**src/rtl/tmr_pkg.sv**
```systemverilog
// Shared definitions for the TMR fault monitor: register word offsets,
// recovery FSM encoding, AXI response code and small bit-level helpers.
package tmr_pkg;

    // Register word index, decoded from address bits [3:2]
    localparam logic [1:0] REG_STATUS = 2'd0;
    localparam logic [1:0] REG_CNT0   = 2'd1;
    localparam logic [1:0] REG_CNT1   = 2'd2;
    localparam logic [1:0] REG_CNT2   = 2'd3;

    // AXI OKAY response
    localparam logic [1:0] RESP_OKAY  = 2'b00;

    // Per-replica recovery state
    typedef enum logic {
        ST_IDLE = 1'b0,
        ST_REQ  = 1'b1
    } rec_state_e;

    // Write-one-to-clear with a set input that takes priority over the clear
    function automatic logic w1c_set(input logic cur, input logic clr, input logic set);
        return (cur & ~clr) | set;
    endfunction

endpackage

```
**src/rtl/tmr_replica_tracker.sv**
```systemverilog
// One replica's fault bookkeeping: saturating fault counter, sticky fault
// flag and the IDLE/REQ recovery handshake with the external recovery agent.
module tmr_replica_tracker
    import tmr_pkg::*;
#(
    parameter int CNT_WIDTH       = 16,
    parameter int FAULT_THRESHOLD = 16
) (
    input  logic                 clk,
    input  logic                 rst_n,
    input  logic                 fault,
    input  logic                 cnt_clr,
    input  logic                 sticky_clr,
    input  logic                 ack,
    output logic [CNT_WIDTH-1:0] cnt,
    output logic                 sticky,
    output logic                 req
);

    localparam logic [CNT_WIDTH-1:0] CNT_MAX  = {CNT_WIDTH{1'b1}};
    localparam logic [CNT_WIDTH-1:0] CNT_ZERO = {CNT_WIDTH{1'b0}};
    localparam logic [CNT_WIDTH-1:0] CNT_ONE  = CNT_WIDTH'(1);
    // Threshold held at 32 bits so a threshold beyond the counter range simply never fires
    localparam logic [31:0]          THRESH   = FAULT_THRESHOLD;

    rec_state_e             state_r;
    rec_state_e             state_s;
    logic                   exit_s;
    logic [CNT_WIDTH-1:0]   cnt_r;
    logic [CNT_WIDTH-1:0]   cnt_s;
    logic                   sticky_r;
    logic                   sticky_s;
    logic                   req_r;
    logic [31:0]            cnt_ext_s;

    assign cnt_ext_s = 32'(cnt_r);

    // Recovery FSM next state; leaving REQ also flags the counter clear
    always_comb begin
        state_s = state_r;
        exit_s  = 1'b0;
        case (state_r)
            ST_IDLE: begin
                if (cnt_ext_s >= THRESH) begin
                    state_s = ST_REQ;
                end else begin
                    state_s = ST_IDLE;
                end
            end
            ST_REQ: begin
                if (ack) begin
                    state_s = ST_IDLE;
                    exit_s  = 1'b1;
                end else begin
                    state_s = ST_REQ;
                end
            end
            default: begin
                state_s = ST_IDLE;
                exit_s  = 1'b0;
            end
        endcase
    end

    // Counter and sticky next values; any clear beats a same-cycle increment
    always_comb begin
        cnt_s    = cnt_r;
        sticky_s = w1c_set(sticky_r, sticky_clr, fault);
        if (cnt_clr || exit_s) begin
            cnt_s = CNT_ZERO;
        end else if (fault && (cnt_r != CNT_MAX)) begin
            cnt_s = cnt_r + CNT_ONE;
        end else begin
            cnt_s = cnt_r;
        end
    end

    // State, counter, sticky flag and registered request output
    always_ff @(posedge clk or negedge rst_n) begin
        if (!rst_n) begin
            state_r  <= ST_IDLE;
            cnt_r    <= CNT_ZERO;
            sticky_r <= 1'b0;
            req_r    <= 1'b0;
        end else begin
            state_r  <= state_s;
            cnt_r    <= cnt_s;
            sticky_r <= sticky_s;
            req_r    <= (state_s == ST_REQ);
        end
    end

    assign cnt    = cnt_r;
    assign sticky = sticky_r;
    assign req    = req_r;

endmodule

```
**src/rtl/tmr_fault_monitor.sv**
```systemverilog
// TMR fault monitor: counts voter mismatches per replica, raises a sticky
// interrupt, requests replica recovery past a threshold, and exposes
// status/counters over an AXI4-Lite subordinate port.
module tmr_fault_monitor
    import tmr_pkg::*;
#(
    parameter int C_S_AXI_DATA_WIDTH = 32,
    parameter int C_S_AXI_ADDR_WIDTH = 32,
    parameter int CNT_WIDTH          = 16,
    parameter int FAULT_THRESHOLD    = 16
) (
    input  logic                            axi_aclk,
    input  logic                            axi_resetn,
    input  logic                            fault00,
    input  logic                            fault01,
    input  logic                            fault02,
    input  logic [C_S_AXI_ADDR_WIDTH-1:0]   s00_axi_awaddr,
    input  logic                            s00_axi_awvalid,
    output logic                            s00_axi_awready,
    input  logic [C_S_AXI_DATA_WIDTH-1:0]   s00_axi_wdata,
    input  logic                            s00_axi_wvalid,
    output logic                            s00_axi_wready,
    output logic [1:0]                      s00_axi_bresp,
    output logic                            s00_axi_bvalid,
    input  logic                            s00_axi_bready,
    input  logic [C_S_AXI_ADDR_WIDTH-1:0]   s00_axi_araddr,
    input  logic                            s00_axi_arvalid,
    output logic                            s00_axi_arready,
    output logic [C_S_AXI_DATA_WIDTH-1:0]   s00_axi_rdata,
    output logic [1:0]                      s00_axi_rresp,
    output logic                            s00_axi_rvalid,
    input  logic                            s00_axi_rready,
    output logic [2:0]                      recover_req,
    input  logic [2:0]                      recover_ack,
    output logic                            irq
);

    localparam logic [C_S_AXI_DATA_WIDTH-1:0] DATA_ZERO = {C_S_AXI_DATA_WIDTH{1'b0}};

    logic [2:0]                     fault_s;
    logic [2:0]                     cnt_clr_s;
    logic [2:0]                     sticky_clr_s;
    logic [2:0]                     sticky_s;
    logic [2:0]                     recover_req_s;
    logic [CNT_WIDTH-1:0]           cnt_s [3];
    logic                           wr_en_s;
    logic                           rd_en_s;
    logic [C_S_AXI_DATA_WIDTH-1:0]  rd_data_s;

    logic                           awready_r;
    logic                           wready_r;
    logic                           bvalid_r;
    logic [1:0]                     bresp_r;
    logic                           arready_r;
    logic                           rvalid_r;
    logic [1:0]                     rresp_r;
    logic [C_S_AXI_DATA_WIDTH-1:0]  rdata_r;

    // Address/data bits outside the decoded range are intentionally ignored
    logic unused_s;
    assign unused_s = ^{s00_axi_awaddr[C_S_AXI_ADDR_WIDTH-1:4], s00_axi_awaddr[1:0],
                        s00_axi_araddr[C_S_AXI_ADDR_WIDTH-1:4], s00_axi_araddr[1:0],
                        s00_axi_wdata[C_S_AXI_DATA_WIDTH-1:3]};

    assign fault_s = {fault02, fault01, fault00};
    assign wr_en_s = awready_r & s00_axi_awvalid & s00_axi_wvalid;
    assign rd_en_s = arready_r & s00_axi_arvalid;

    // Write decode: W1C on STATUS sticky bits, any write to a counter clears it
    always_comb begin
        cnt_clr_s    = 3'b000;
        sticky_clr_s = 3'b000;
        if (wr_en_s) begin
            case (s00_axi_awaddr[3:2])
                REG_STATUS: sticky_clr_s = s00_axi_wdata[2:0];
                REG_CNT0:   cnt_clr_s    = 3'b001;
                REG_CNT1:   cnt_clr_s    = 3'b010;
                REG_CNT2:   cnt_clr_s    = 3'b100;
                default:    cnt_clr_s    = 3'b000;
            endcase
        end else begin
            cnt_clr_s    = 3'b000;
            sticky_clr_s = 3'b000;
        end
    end

    for (genvar gi = 0; gi < 3; gi++) begin : g_replica
        tmr_replica_tracker #(
            .CNT_WIDTH       (CNT_WIDTH),
            .FAULT_THRESHOLD (FAULT_THRESHOLD)
        ) u_tracker (
            .clk        (axi_aclk),
            .rst_n      (axi_resetn),
            .fault      (fault_s[gi]),
            .cnt_clr    (cnt_clr_s[gi]),
            .sticky_clr (sticky_clr_s[gi]),
            .ack        (recover_ack[gi]),
            .cnt        (cnt_s[gi]),
            .sticky     (sticky_s[gi]),
            .req        (recover_req_s[gi])
        );
    end

    // Read mux over the four registers, counters zero-extended
    always_comb begin
        rd_data_s = DATA_ZERO;
        case (s00_axi_araddr[3:2])
            REG_STATUS: rd_data_s = C_S_AXI_DATA_WIDTH'({recover_req_s, sticky_s});
            REG_CNT0:   rd_data_s = C_S_AXI_DATA_WIDTH'(cnt_s[0]);
            REG_CNT1:   rd_data_s = C_S_AXI_DATA_WIDTH'(cnt_s[1]);
            REG_CNT2:   rd_data_s = C_S_AXI_DATA_WIDTH'(cnt_s[2]);
            default:    rd_data_s = DATA_ZERO;
        endcase
    end

    // Write channel: one-cycle joint aw/w ready, then hold the response until bready
    always_ff @(posedge axi_aclk or negedge axi_resetn) begin
        if (!axi_resetn) begin
            awready_r <= 1'b0;
            wready_r  <= 1'b0;
            bvalid_r  <= 1'b0;
            bresp_r   <= 2'b00;
        end else begin
            if (!awready_r && s00_axi_awvalid && s00_axi_wvalid && !bvalid_r) begin
                awready_r <= 1'b1;
                wready_r  <= 1'b1;
            end else begin
                awready_r <= 1'b0;
                wready_r  <= 1'b0;
            end
            if (wr_en_s) begin
                bvalid_r <= 1'b1;
                bresp_r  <= RESP_OKAY;
            end else if (bvalid_r && s00_axi_bready) begin
                bvalid_r <= 1'b0;
            end
        end
    end

    // Read channel: one-cycle arready, capture data, hold rvalid/rdata until rready
    always_ff @(posedge axi_aclk or negedge axi_resetn) begin
        if (!axi_resetn) begin
            arready_r <= 1'b0;
            rvalid_r  <= 1'b0;
            rresp_r   <= 2'b00;
            rdata_r   <= DATA_ZERO;
        end else begin
            arready_r <= s00_axi_arvalid & ~rvalid_r & ~arready_r;
            if (rd_en_s) begin
                rvalid_r <= 1'b1;
                rresp_r  <= RESP_OKAY;
                rdata_r  <= rd_data_s;
            end else if (rvalid_r && s00_axi_rready) begin
                rvalid_r <= 1'b0;
            end
        end
    end

    assign s00_axi_awready = awready_r;
    assign s00_axi_wready  = wready_r;
    assign s00_axi_bvalid  = bvalid_r;
    assign s00_axi_bresp   = bresp_r;
    assign s00_axi_arready = arready_r;
    assign s00_axi_rvalid  = rvalid_r;
    assign s00_axi_rresp   = rresp_r;
    assign s00_axi_rdata   = rdata_r;
    assign recover_req     = recover_req_s;
    assign irq             = |sticky_s;

endmodule

```
**config.mk**
```make
export PLATFORM = ihp-sg13g2
export DESIGN_NAME = tmr_fault_monitor
export DESIGN_NICKNAME = d
export VERILOG_FILES = /design/src/rtl/tmr_pkg.sv /design/src/rtl/tmr_replica_tracker.sv /design/src/rtl/tmr_fault_monitor.sv
export SDC_FILE = /design/constraint.sdc
export NUM_CORES = 1
export LEC_CHECK = 0
export ABC_AREA = 1
export BUFFER_PORTS_ARGS = -buffer_cell sg13g2_buf_2
export CORE_ASPECT_RATIO = 1.2
export CORE_MARGIN = 24
export CORE_UTILIZATION = 56
export DETAILED_ROUTE_END_ITERATION = 6
export PLACE_DENSITY = 0.87
export SLEW_MARGIN = 0
export SYNTH_ARGS = -nofsm -noshare
export SYNTH_HDL_FRONTEND = slang
export SYNTH_SLANG_ARGS = --single-unit
```
**constraint.sdc**
```tcl
create_clock -name axi_aclk -period 3.59 [get_ports axi_aclk]
set_input_delay 0.718 -clock axi_aclk [delete_from_list [all_inputs] [get_ports axi_aclk]]
set_output_delay 0.718 -clock axi_aclk [all_outputs]
set_load 0.01 [all_outputs]
```
Word level (Yosys, flattened, before mapping) --
Index checks and enable logic that the tools add are counted. Widths: inputs -> output; s select.
Storage, ports and cells: register bits after elaboration 90, bits of input ports 109, output and inout bits 45, word-level logic and storage cells 100
Cells by class: $add $sub $neg 3, magnitude comparators 3, equality and inequality tests 9, multiplexer cells 31, bitwise logic cells 19, reductions and logical operators 21
Operators with widths (count):
- $pmux 32 s4 | 1
- $mux 16 | 6
- $add 16x1->16 const B | 3
- $ge 16x5->1 const B | 3
- $ne 16x16->1 const B | 3
- $mux 1 | 17
- $reduce_bool 2->1 | 5
- $mux 3 | 3
- $pmux 3 s3 | 1
- $and 1x1->1 | 8
- $eq 2x2->1 const B | 4
- $logic_and 1x1->1 | 8
- $not 1->1 | 8
- $pmux 1 s2 | 3
- $eq 2x1->1 const B | 2
- $logic_not 2->1 | 2
- $logic_or 1x1->1 | 3
- $or 1x1->1 | 3
- $reduce_or 3->1 | 1
- $logic_not 1->1 | 2

Longest topological paths before layout --
Gate-level depths: netlist (run 1).
word-level depth 6, gate-level depth with buffers 13

Cells and area by module --
From an unflattened synthesis (run 1), not the netlist that was laid out.
Unflattened totals: cells, all modules 609, area total of the unflattened synthesis 8104.8 sq um
Modules (own cells, without submodules):
- tmr_replica_tracker | instances 3, cells an instance 139, area each 1888.8 sq um, sequential area each 881.8 sq um
- tmr_fault_monitor | instances 1, cells an instance 192, area each 2438.6 sq um, sequential area each 979.8 sq um

Least setup slack after synthesis (run 1) --
No wires, ideal clock.
kind register to register, from reg g_replica[2].u_tracker.cnt_r[0], to reg g_replica[2].u_tracker.cnt_r[10], data arrival time 1511 ps, required time 3472 ps, slack 1961 ps, cell stages (with the launch flop) 14, path buffers 3, clock period less this slack 1629 ps, cell sequence dfrbpq_1 buf_8 nand2_2 nor3_2 nand4_1 nor3_2 nand4_1 nor3_2 nand3_1 buf_4 nand2_2 buf_8 nand3_1 nand2_1
Between the ends: cells in the longest elaborated chain, start to end 3, elaborated cells on any way between the ends 6, classes of those cells 1 x add/sub; 1 x eq/ne; 2 x mux; 2 x reduce/logical
Ends and longest elaborated chain:
- from (decl) | line tmr_replica_tracker.sv:29 | logic [CNT_WIDTH-1:0] cnt_r;
- from (signal assigned) | line tmr_replica_tracker.sv:87 | cnt_r <= cnt_s;
- $add 16x1->16 or $ne 16x16->1 (tied branches) | line tmr_replica_tracker.sv:72, tmr_replica_tracker.sv:71
- $mux 16 or $logic_and 1x1->1 (tied branches) | line tmr_replica_tracker.sv:71 | end else if (fault && (cnt_r != CNT_MAX)) begin
- $mux 16 or $reduce_bool 2->1 (tied branches)
Parallel ways exist; a longest one is shown, timed or not. The select of a mux whose other input is x is not followed. A chain may end at the register's enable or synchronous reset.

Final worst setup path (run 1) --
Same ends and word-level chain as after synthesis.

==> results of run 1 <==
layout make-up:
cell class / instances / area share (%)
Tie cell: 20 / 1.71
Sequential cell: 74 / 42.7
Timing Repair Buffer: 77 / 7.52
Multi-Input combinational cell: 358 / 37.4
Clock buffer: 17 / 4.62
Inverter: 88 / 5.66
Clock inverter: 6 / 0.385
critical path, cell delays in order (launching register included):
cell and delay (ns):
sg13g2_dfrbpq_1 0.26, sg13g2_nand2_2 0.08, sg13g2_nor3_2 0.13, sg13g2_nand4_1 0.27, sg13g2_nor3_2 0.19, sg13g2_nand4_1 0.25
sg13g2_nor3_2 0.16, sg13g2_nand3_1 0.28, sg13g2_nand2_2 0.16, sg13g2_buf_1 0.21, sg13g2_nand2_2 0.13, sg13g2_nand2_1 0.06
sg13g2_nand2_1 0.04
registers in the layout, indices dropped and copies added (netlist names):
name / cells
g_replica.u_tracker.cnt: 48
g_replica.u_tracker.state_r: 3
g_replica.u_tracker.sticky: 3
s00_axi_arready: 1
s00_axi_bvalid: 1
s00_axi_rdata: 16
s00_axi_rvalid: 1
s00_axi_wready: 1
path summary, 6_finish.rpt:
path / start / to / slack (ns) / depth (start not counted)
hold / removal: s00_axi_bvalid$_DFFE_PN0P_ / s00_axi_wready$_DFF_PN0_ / 0.27 / 1
hold reg to reg: s00_axi_bvalid$_DFFE_PN0P_ / s00_axi_wready$_DFF_PN0_ / 0.27 / 1
min in group asynchronous: axi_resetn / g_replica[2].u_tracker.cnt[2]$_DFFE_PN0P_ / 0.60 / 1
max in group asynchronous: axi_resetn / s00_axi_wready$_DFF_PN0_ / 2.28 / 4
setup / recovery: g_replica[2].u_tracker.cnt[0]$_DFFE_PN0P_ / g_replica[2].u_tracker.cnt[10]$_DFFE_PN0P_ / 1.24 / 12
setup reg to reg: g_replica[2].u_tracker.cnt[0]$_DFFE_PN0P_ / g_replica[2].u_tracker.cnt[10]$_DFFE_PN0P_ / 1.24 / 12
logic make-up (layout without fill, tap and decap cells):
kind of cell    Yosys count  count (layout)  share of synthesized area, %
other cells               1              20                        0.0942
flops                    74              74                          47.1
buf+inv                 135             188                          11.6
simple gates            280             280                          30.7
xor+xnor                  3               3                         0.565
compound gates           75              75                          9.93
routing by layer:
layer / global-route usage, % / vias up
Metal5: 0 / -
Metal4: 0.483 / 2
Metal3: 12.2 / 217
Metal1: - / 2043
Metal2: 21.9 / 1914
metrics by stage:
step,hold slack [ns],setup WS (ns),cell area [um2],power (mW)
finish,0.275,1.24,8490,2.27
CTS,0.275,1.32,8490,2.28
global route,0.293,0.993,8490,2.36
floorplan,0.272,1.96,7840,1.57
detailed placement,0.264,1.32,8070,1.71
global placement,0.254,1.39,8070,1.69
Yosys cell counts:
master	number	area share, %
sg13g2_dfrbpq_1	74	47
sg13g2_and2_1	1	0.12
sg13g2_and3_1	1	0.16
sg13g2_or3_1	1	0.16
sg13g2_xnor2_1	1	0.19
sg13g2_nor4_1	5	0.71
sg13g2_nor2_1	50	4.7
sg13g2_nand3_1	47	5.5
sg13g2_buf_1	37	3.5
sg13g2_buf_4	2	0.38
sg13g2_a221oi_1	6	1.1
sg13g2_buf_8	3	0.92
sg13g2_a22oi_1	29	4.1
sg13g2_inv_2	1	0.094
sg13g2_a21oi_1	34	4.0
sg13g2_o21ai_1	6	0.71
sg13g2_buf_2	5	0.59
sg13g2_nor2b_1	5	0.59
sg13g2_tielo	1	0.094
sg13g2_nand2_2	4	0.57
sg13g2_inv_1	87	6.1
sg13g2_nor3_1	38	4.5
sg13g2_or2_1	1	0.12
sg13g2_nand2_1	103	9.7
sg13g2_nand4_1	17	2.4
sg13g2_nor3_2	7	1.5
sg13g2_xor2_1	2	0.38
where the power goes:
group	switching [mW]	internal (mW)	total [mW]
Sequential	0.0813	1.28	1.36
Clock	0.220	0.340	0.561
Combinational	0.210	0.136	0.345
Total	0.511	1.76	2.27
==> out/metrics.json, run 1 <==
{
  "cells_and_area": {
    "syn_to_final_growth_pct": 10.2,
    "seqCellArea_mm2": 0.00363,
    "diodes": 0,
    "finalNonFillerCells": 640,
    "layout.core_utilization_pct": 63.6,
    "multiInputGateArea_mm2": 0.00318,
    "num-fill-cells": 725,
    "final_layout_size_suffix_gt1_share_pct": 11.4,
    "layout.cells.most_common": "sg13g2_nand2_1",
    "number_of_nets_in_the_final_layout": 745,
    "layout.cells.most_common_list": "sg13g2_nand2_1 (103), sg13g2_inv_1 (93), sg13g2_dfrbpq_1 (74)"
  },
  "worst_setup_path": {
    "critical_path.max_fanout": 8,
    "critPathArrivalTime_ns": 2.56,
    "cp_startpoint_kind": "register",
    "critical_path_end_type": "register",
    "worstSetupPathType": "reg2reg",
    "worstPathRequired_ns": 3.81
  },
  "clock_tree": {
    "ctsHtreeMaxLevel": 4,
    "cts.reportedPaths.clkPinSlew_ns": 0.03,
    "cts_inserted_buffers": 17,
    "clk_sinks": 74,
    "cts_repair_resize_count": 0,
    "cts-hold-fix-buffers": 0,
    "cts_root_buf": "sg13g2_buf_4",
    "postCtsSetupRepairBufs": 0,
    "worstSkewPairLatency_ns": 0.33,
    "clock_tree_from_tritoncts": "built",
    "ctsLongestPathBuffers": 2
  },
  "detailed_routing": {
    "routed-via-count": 4176,
    "metal3_wirelength_mm": 6.99,
    "ant_nets": 0,
    "post-route-drc-count": 0,
    "highest-signal-layer": "Metal5",
    "wl_per_cell_um": 25.6,
    "dr.pass1.iters": 5,
    "wl_metal2_mm": 8.13,
    "metal4WireLength_mm": 1.26,
    "avgViaCountPerCell": 6.53,
    "detail_route.iter0.violations": 396,
    "postRouteWirelength_mm": 16.4
  },
  "placement": {
    "io_buffer_count": 44,
    "place.detailed.hpwl_mm": 13.1,
    "placedCellCount": 617,
    "globalplace.congestion": 0.521
  },
  "logic_synthesis": {
    "mappedNetlistArea_mm2": 0.00770,
    "post_synth.cell_area_avg_um2": 13.6,
    "synthesis.instances": 568,
    "yosys_register_bits": 74,
    "ys_warns": 1,
    "seq_area_frac_synth_pct": 47.1,
    "synth_cell_type_count": 27
  },
  "timing": {
    "finalWorstPathRequiredPeriod_ns": 2.35,
    "setup_viol_count_final": 0,
    "finalHoldViolations": 0,
    "final_min_period_over_clock_period_pct": 65.4,
    "finClkSkew_ns": 0.00328,
    "fmaxAchievable_mhz": 426,
    "final.setup.tns_ns": 0,
    "relSlewSlack_pct": 86.6,
    "max_fanout_violation_count": 1,
    "rsz0062_at_grt": "false",
    "transition_at_the_pin_with_the_smallest_max_transition_slack_ns": 0.336,
    "max_slew_violation_total_from_the_final_report": 0
  },
  "die": {
    "design.die.area_mm2": 0.0274,
    "x_dimension_of_the_die_um": 155,
    "std_cell_rows": 33,
    "ios": 154,
    "die_h_um": 176,
    "tapcell.inserted": 0,
    "initial_core_utilization_pct": 57.7,
    "floorplan.core_area_mm2": 0.0134
  },
  "job": {
    "max_cap_viol_count": 0
  },
  "global_routing": {
    "antenna_found_initial": 0,
    "global_route.usage.total_pct": 8.34,
    "overflow": 0,
    "vias_in_the_first_global_route": 3990,
    "grt_pass1_wl_mm": 25.9,
    "grt_start_max_net_pins": 17
  },
  "status": {
    "outcome": "finished with violations",
    "failed_checks": "max-fanout violations"
  },
  "power": {
    "power_leakage_nw": 340,
    "peakVddDrop_mv": 3.66,
    "cellPowerDensity_mw_per_mm2": 267
  },
  "hold_path": {
    "min_path_type": "reg2reg"
  }
}
Note: power is estimated with default switching activity, not from simulation.
==> inputs of run 2 (changes only) <==
--- a/config.mk
+++ b/config.mk
@@ -9,9 +9,9 @@
 export BUFFER_PORTS_ARGS = -buffer_cell sg13g2_buf_2
 export CORE_ASPECT_RATIO = 1.2
 export CORE_MARGIN = 24
-export CORE_UTILIZATION = 56
+export CORE_UTILIZATION = 52
 export DETAILED_ROUTE_END_ITERATION = 6
-export PLACE_DENSITY = 0.87
+export PLACE_DENSITY = 0.82
 export SLEW_MARGIN = 0
 export SYNTH_ARGS = -nofsm -noshare
 export SYNTH_HDL_FRONTEND = slang
==> constraint.sdc (replaced) <==
create_clock -name axi_aclk -period 2.2 [get_ports axi_aclk]
set_input_delay 0.44 -clock axi_aclk [delete_from_list [all_inputs] [get_ports axi_aclk]]
set_output_delay 0.44 -clock axi_aclk [all_outputs]
set_load 0.01 [all_outputs]
==> out/metrics.json, run 2 (synthesis results as in run 1) <==
{
  "placement": {
    "place.detailed.hpwl_mm": 13.4,
    "detailedPlace.worstSlack_ns": 0.229,
    "globalplace.congestion": 0.549,
    "io_buffer_count": 44
  },
  "timing": {
    "setup_viol_count_final": 0,
    "finClkSkew_ns": 0.00604,
    "setup_slack_ns": 0.212,
    "relSlewSlack_pct": 85.0,
    "final_min_period_over_clock_period_pct": 90.4,
    "transition_at_the_pin_with_the_smallest_max_transition_slack_ns": 0.377,
    "finalHoldViolations": 0,
    "fin_hold_ws_ns": 0.257,
    "final.setup.tns_ns": 0,
    "max_fanout_violation_count": 1,
    "fmaxAchievable_mhz": 503,
    "max_slew_violation_total_from_the_final_report": 0,
    "finalWorstPathRequiredPeriod_ns": 1.99
  },
  "hold_path": {
    "hold_path_depth": 2,
    "hp-start": "s00_axi_bready",
    "holdPathEnd": "s00_axi_bvalid$_DFFE_PN0P_",
    "min_path_type": "in2reg"
  },
  "cells_and_area": {
    "largest_register_ffs": 48,
    "syn_to_final_growth_pct": 11.9,
    "layout.cells.most_common": "sg13g2_nand2_1",
    "final_layout_size_suffix_gt1_share_pct": 11.6,
    "layout.cells.most_common_list": "sg13g2_nand2_1 (103), sg13g2_inv_1 (93), sg13g2_dfrbpq_1 (74)",
    "number_of_nets_in_the_final_layout": 760,
    "diodes": 0
  },
  "worst_setup_path": {
    "worst_r2r_path_depth": 12,
    "cp_startpoint_kind": "register",
    "critical_path_end_type": "register",
    "timing.reg2reg.setup_slack_ns": 0.21,
    "critical_path.max_fanout": 7,
    "timing.critical_path.slowest_stage_cell": "sg13g2_nand4_1",
    "crit-reg2reg-capture": "g_replica[0].u_tracker.cnt[2]$_DFFE_PN0P_",
    "timing.critical_path.buf_inv": 2,
    "worstSetupPathType": "reg2reg",
    "critical_path.top_delay_family": "simple AND/OR/NAND/NOR gates",
    "crit_chain": "nand2_1 -> nor3_1 -> nand4_1 -> nor3_2 -> nand4_1 -> nor3_2 -> nand3_1 -> buf_1 -> buf_1 -> nand2_1 -> nand2_1 -> a21oi_1",
    "critPathArrivalTime_ns": 2.19,
    "worstPathRequired_ns": 2.40,
    "source_of_the_worst_register_to_register_timing_path": "g_replica[0].u_tracker.cnt[0]$_DFFE_PN0P_",
    "cp_common_cell": "sg13g2_nand2_1",
    "crit_start": "g_replica[0].u_tracker.cnt[0]$_DFFE_PN0P_",
    "max_stage_delay_ns": 0.27
  },
  "die": {
    "x_dimension_of_the_die_um": 159,
    "std_cell_rows": 34,
    "floorplan.core_area_mm2": 0.0143,
    "tapcell.inserted": 0,
    "die_h_um": 181,
    "initial_core_utilization_pct": 54.1,
    "ios": 154,
    "design.die.area_mm2": 0.0289
  },
  "clock_tree": {
    "cts_root_buf": "sg13g2_buf_4",
    "cts.reportedPaths.clkPinSlew_ns": 0.03,
    "ctsHtreeMaxLevel": 4,
    "worstSkewPairLatency_ns": 0.33,
    "clock_tree_from_tritoncts": "built",
    "cts_inserted_buffers": 17,
    "clk_sinks": 74,
    "cts-hold-fix-buffers": 0,
    "ctsLongestPathBuffers": 2
  },
  "global_routing": {
    "grt_start_max_net_pins": 17,
    "antenna_found_initial": 0,
    "global_route.usage.total_pct": 7.98,
    "grt_pass1_wl_mm": 26.7,
    "vias_in_the_first_global_route": 4001,
    "overflow": 0
  },
  "detailed_routing": {
    "avgViaCountPerCell": 6.46,
    "wl_metal2_mm": 8.42,
    "post-route-drc-count": 0,
    "ant_nets": 0,
    "detail_route.iter0.violations": 308,
    "routed-via-count": 4231,
    "metal4WireLength_mm": 1.50,
    "dr.pass1.iters": 5,
    "postRouteWirelength_mm": 16.9,
    "wl_per_cell_um": 25.7,
    "metal3_wirelength_mm": 6.93
  },
  "power": {
    "finalPower_mw": 3.70,
    "cellPowerDensity_mw_per_mm2": 429,
    "power_leakage_nw": 391,
    "peakVddDrop_mv": 5.09
  },
  "status": {
    "outcome": "finished with violations",
    "failed_checks": "max-fanout violations"
  },
  "job": {
    "max_cap_viol_count": 0
  }
}
run 2: cell count changes in the layout (fill, tap and decap cells not counted), sizes merged:
cell | before | now
buf | 94 | 109
run 2: metal layers:
metal	GRT usage, %	vias to the layer above	share of wire, %
Metal2	20.9	1905	50
Metal1	-	2072	-
Metal3	11.5	248	41
Metal5	0	-	0.089
Metal4	0.665	6	8.9
run 2: repair_timing:
item                                    4_1_cts  5_1_grt
setup buffers                                 0        5
resized for setup                             0        0
endpoints found under the setup margin        0       16
run 2: stage by stage:
step	cells	utilization (%)	cell area [um2]
floorplan	587	-	7840
global route	655	60.5	8620
finish	655	60.5	8620
CTS	650	60.2	8580
global placement	627	57.2	8160
detailed placement	627	57.2	8160
run 2: how the worst max path moves through the flow:
stage | slack [ns] | depth (start not counted) | end
floorplan | 0.57 | 13 | g_replica[2].u_tracker.cnt[10]$_DFFE_PN0P_
global placement | 0.30 | 12 | g_replica[0].u_tracker.cnt[2]$_DFFE_PN0P_
detailed placement | 0.23 | 12 | g_replica[0].u_tracker.cnt[3]$_DFFE_PN0P_
CTS | 0.20 | 12 | g_replica[0].u_tracker.cnt[3]$_DFFE_PN0P_
global route | -0.009 | 12 | g_replica[0].u_tracker.cnt[8]$_DFFE_PN0P_
finish | 0.21 | 12 | g_replica[0].u_tracker.cnt[2]$_DFFE_PN0P_
run 2: final cells by class:
type,count,area [um2]
clock inverter,6,32.7
fill,778,5630
sequential,74,3630
multi-input combinational,358,3180
inverter,88,481
timing repair buffer,92,767
clock buffer,17,392
tie,20,145
run 2: where the power goes:
part	internal (mW)	switching, mW	total, mW
logic	0.226	0.343	0.569
clock network	0.555	0.359	0.914
registers	2.09	0.123	2.22
==> inputs of run 3 (changes only) <==
--- a/config.mk
+++ b/config.mk
@@ -9,9 +9,10 @@
 export BUFFER_PORTS_ARGS = -buffer_cell sg13g2_buf_2
 export CORE_ASPECT_RATIO = 1.2
 export CORE_MARGIN = 24
-export CORE_UTILIZATION = 52
+export CORE_UTILIZATION = 56
 export DETAILED_ROUTE_END_ITERATION = 6
-export PLACE_DENSITY = 0.82
+export PLACE_DENSITY_LB_ADDON = 0.2
+export SETUP_SLACK_MARGIN = 0.05
 export SLEW_MARGIN = 0
 export SYNTH_ARGS = -nofsm -noshare
 export SYNTH_HDL_FRONTEND = slang
==> constraint.sdc (replaced) <==
create_clock -name axi_aclk -period 2.5 [get_ports axi_aclk]
set_input_delay 0.5 -clock axi_aclk [delete_from_list [all_inputs] [get_ports axi_aclk]]
set_output_delay 0.5 -clock axi_aclk [all_outputs]
set_load 0.01 [all_outputs]
==> out/metrics.json, run 3 (synthesis results as in run 1) <==
{
  "status": {
    "outcome": "finished with violations",
    "failed_checks": "max-fanout violations"
  },
  "die": {
    "initial_core_utilization_pct": 57.7,
    "x_dimension_of_the_die_um": 155,
    "floorplan.core_area_mm2": 0.0134,
    "design.die.area_mm2": 0.0274,
    "die_h_um": 176,
    "tapcell.inserted": 0,
    "ios": 154,
    "std_cell_rows": 33
  },
  "cells_and_area": {
    "diodes": 0,
    "layout.cells.most_common": "sg13g2_nand2_1",
    "syn_to_final_growth_pct": 10.9,
    "final_layout_size_suffix_gt1_share_pct": 11.6,
    "layout.core_utilization_pct": 64.0,
    "number_of_nets_in_the_final_layout": 752,
    "layout.cells.most_common_list": "sg13g2_nand2_1 (103), sg13g2_inv_1 (93), sg13g2_dfrbpq_1 (74)",
    "largest_register_ffs": 48
  },
  "detailed_routing": {
    "routed-via-count": 4028,
    "post-route-drc-count": 0,
    "ant_nets": 0,
    "dr.pass1.iters": 4,
    "detail_route.iter0.violations": 358,
    "avgViaCountPerCell": 6.23,
    "wl_per_cell_um": 24.5,
    "postRouteWirelength_mm": 15.9
  },
  "timing": {
    "fmaxAchievable_mhz": 480,
    "max_slew_violation_total_from_the_final_report": 0,
    "max_fanout_violation_count": 1,
    "setup_viol_count_final": 0,
    "final.setup.tns_ns": 0,
    "finalWorstPathRequiredPeriod_ns": 2.08,
    "finalHoldViolations": 0,
    "relSlewSlack_pct": 86.9,
    "finClkSkew_ns": 0.00432,
    "rsz0062_at_grt": "false",
    "final_min_period_over_clock_period_pct": 83.3,
    "transition_at_the_pin_with_the_smallest_max_transition_slack_ns": 0.328
  },
  "worst_setup_path": {
    "timing.critical_path.slowest_stage_cell": "sg13g2_nand4_1",
    "cp_startpoint_kind": "register",
    "crit_chain": "nand2_1 -> nor3_1 -> nand4_1 -> nor3_2 -> nand4_1 -> nor3_2 -> nand3_1 -> nand2_1 -> buf_1 -> nand2_1 -> nand2_1 -> nand2_1",
    "critical_path.max_fanout": 7,
    "timing.critical_path.buf_inv": 1,
    "worstPathRequired_ns": 2.72,
    "critPathArrivalTime_ns": 2.30,
    "cp_common_cell": "sg13g2_nand2_1",
    "max_stage_delay_ns": 0.29,
    "critical_path.top_delay_family": "simple AND/OR/NAND/NOR gates",
    "worstSetupPathType": "reg2reg",
    "critical_path_end_type": "register"
  },
  "global_routing": {
    "global_route.usage.metal2_pct": 20.4,
    "vias_in_the_first_global_route": 3886,
    "grt_pass1_wl_mm": 24.9,
    "antenna_found_initial": 0,
    "global_route.usage.metal3_pct": 12.2,
    "overflow": 0,
    "grtUsagemetal4_pct": 0.233,
    "grt_start_max_net_pins": 17,
    "globalRoute.busiestLayer": "Metal2",
    "global_route.usage.total_pct": 7.98
  },
  "clock_tree": {
    "clock_tree_from_tritoncts": "built",
    "cts_inserted_buffers": 17,
    "cts_repair_resize_count": 0,
    "ctsLongestPathBuffers": 2,
    "clk_sinks": 74,
    "cts-hold-fix-buffers": 0,
    "cts_root_buf": "sg13g2_buf_4",
    "postCtsSetupRepairBufs": 0,
    "cts.reportedPaths.clkPinSlew_ns": 0.03,
    "ctsHtreeMaxLevel": 4,
    "worstSkewPairLatency_ns": 0.33
  },
  "power": {
    "sw_frac_of_total_pct": 22.3,
    "p_int_mw": 2.53,
    "combinationalPowerShare_pct": 15.0,
    "power_leakage_nw": 333,
    "netSwitchingPower_mw": 0.726,
    "peakVddDrop_mv": 6.56,
    "sequential_share_of_power_pct": 60.0,
    "cellPowerDensity_mw_per_mm2": 381,
    "pwr-share-clk_pct": 25.0
  },
  "placement": {
    "globalplace.congestion": 0.537,
    "place.detailed.hpwl_mm": 12.8,
    "io_buffer_count": 44
  },
  "hold_path": {
    "min_path_type": "reg2reg"
  },
  "job": {
    "max_cap_viol_count": 0
  }
}
-- run 3: cell types whose count changed in the layout (fill, tap and decap cells not counted) --
cell and delta:
sg13g2_buf_8 -1, sg13g2_buf_1 -7
-- run 3: path summary, 6_finish.rpt --
| kind | startpoint | end | cells after the start | slack (ns) |
|---|---|---|---|---|
| setup reg to reg | g_replica[0].u_tracker.cnt[0]$_DFFE_PN0P_ | g_replica[0].u_tracker.cnt[6]$_DFFE_PN0P_ | 12 | 0.42 |
| max in group asynchronous | axi_resetn | s00_axi_rdata[12]$_DFFE_PN0P_ | 4 | 1.46 |
| min in group asynchronous | axi_resetn | s00_axi_rdata[2]$_DFFE_PN0P_ | 2 | 0.51 |
| hold / removal | s00_axi_rvalid$_DFFE_PN0P_ | s00_axi_arready$_DFF_PN0_ | 1 | 0.28 |
| setup / recovery | g_replica[0].u_tracker.cnt[0]$_DFFE_PN0P_ | g_replica[0].u_tracker.cnt[6]$_DFFE_PN0P_ | 12 | 0.42 |
| hold reg to reg | s00_axi_rvalid$_DFFE_PN0P_ | s00_axi_arready$_DFF_PN0_ | 1 | 0.28 |
-- run 3: power groups by stage --
stage                     clock network [mW]  logic [mW]  registers, mW
final                                  0.812       0.488           1.95
after global routing                   0.868       0.552           1.97
after CTS                              0.822       0.491           1.95
after detailed placement                   0       0.484           1.97
after global placement                     0       0.476           1.97
after floorplan                            0       0.315           1.94
-- run 3: metal layers --
metal,routed length [um],vias to the layer above
Metal1,-,2052
Metal2,8010,1811
Metal3,7070,165
Metal4,791,0
Metal5,0,-
-- run 3: cell type report --
class	instances	area [um2]
clock buffers	17	392
clock inverters	6	32.7
fillers	743	4810
inverters	88	481
multi-input cells	358	3180
flip-flops and latches	74	3630
tie cells	20	145
repair buffers	84	693
-- run 3: metrics by stage --
| stage | cell area (um2) | hold slack (ns) | setup WS [ns] | total power, mW | std cells |
|---|---|---|---|---|---|
| after floorplan | 7840 | 0.272 | 0.871 | 2.26 | 587 |
| after global placement | 8120 | 0.262 | 0.540 | 2.44 | 624 |
| after detailed placement | 8120 | 0.272 | 0.457 | 2.45 | 624 |
| after CTS | 8550 | 0.282 | 0.448 | 3.27 | 647 |
| after global routing | 8550 | 0.288 | 0.214 | 3.39 | 647 |
| final | 8550 | 0.279 | 0.418 | 3.25 | 647 |
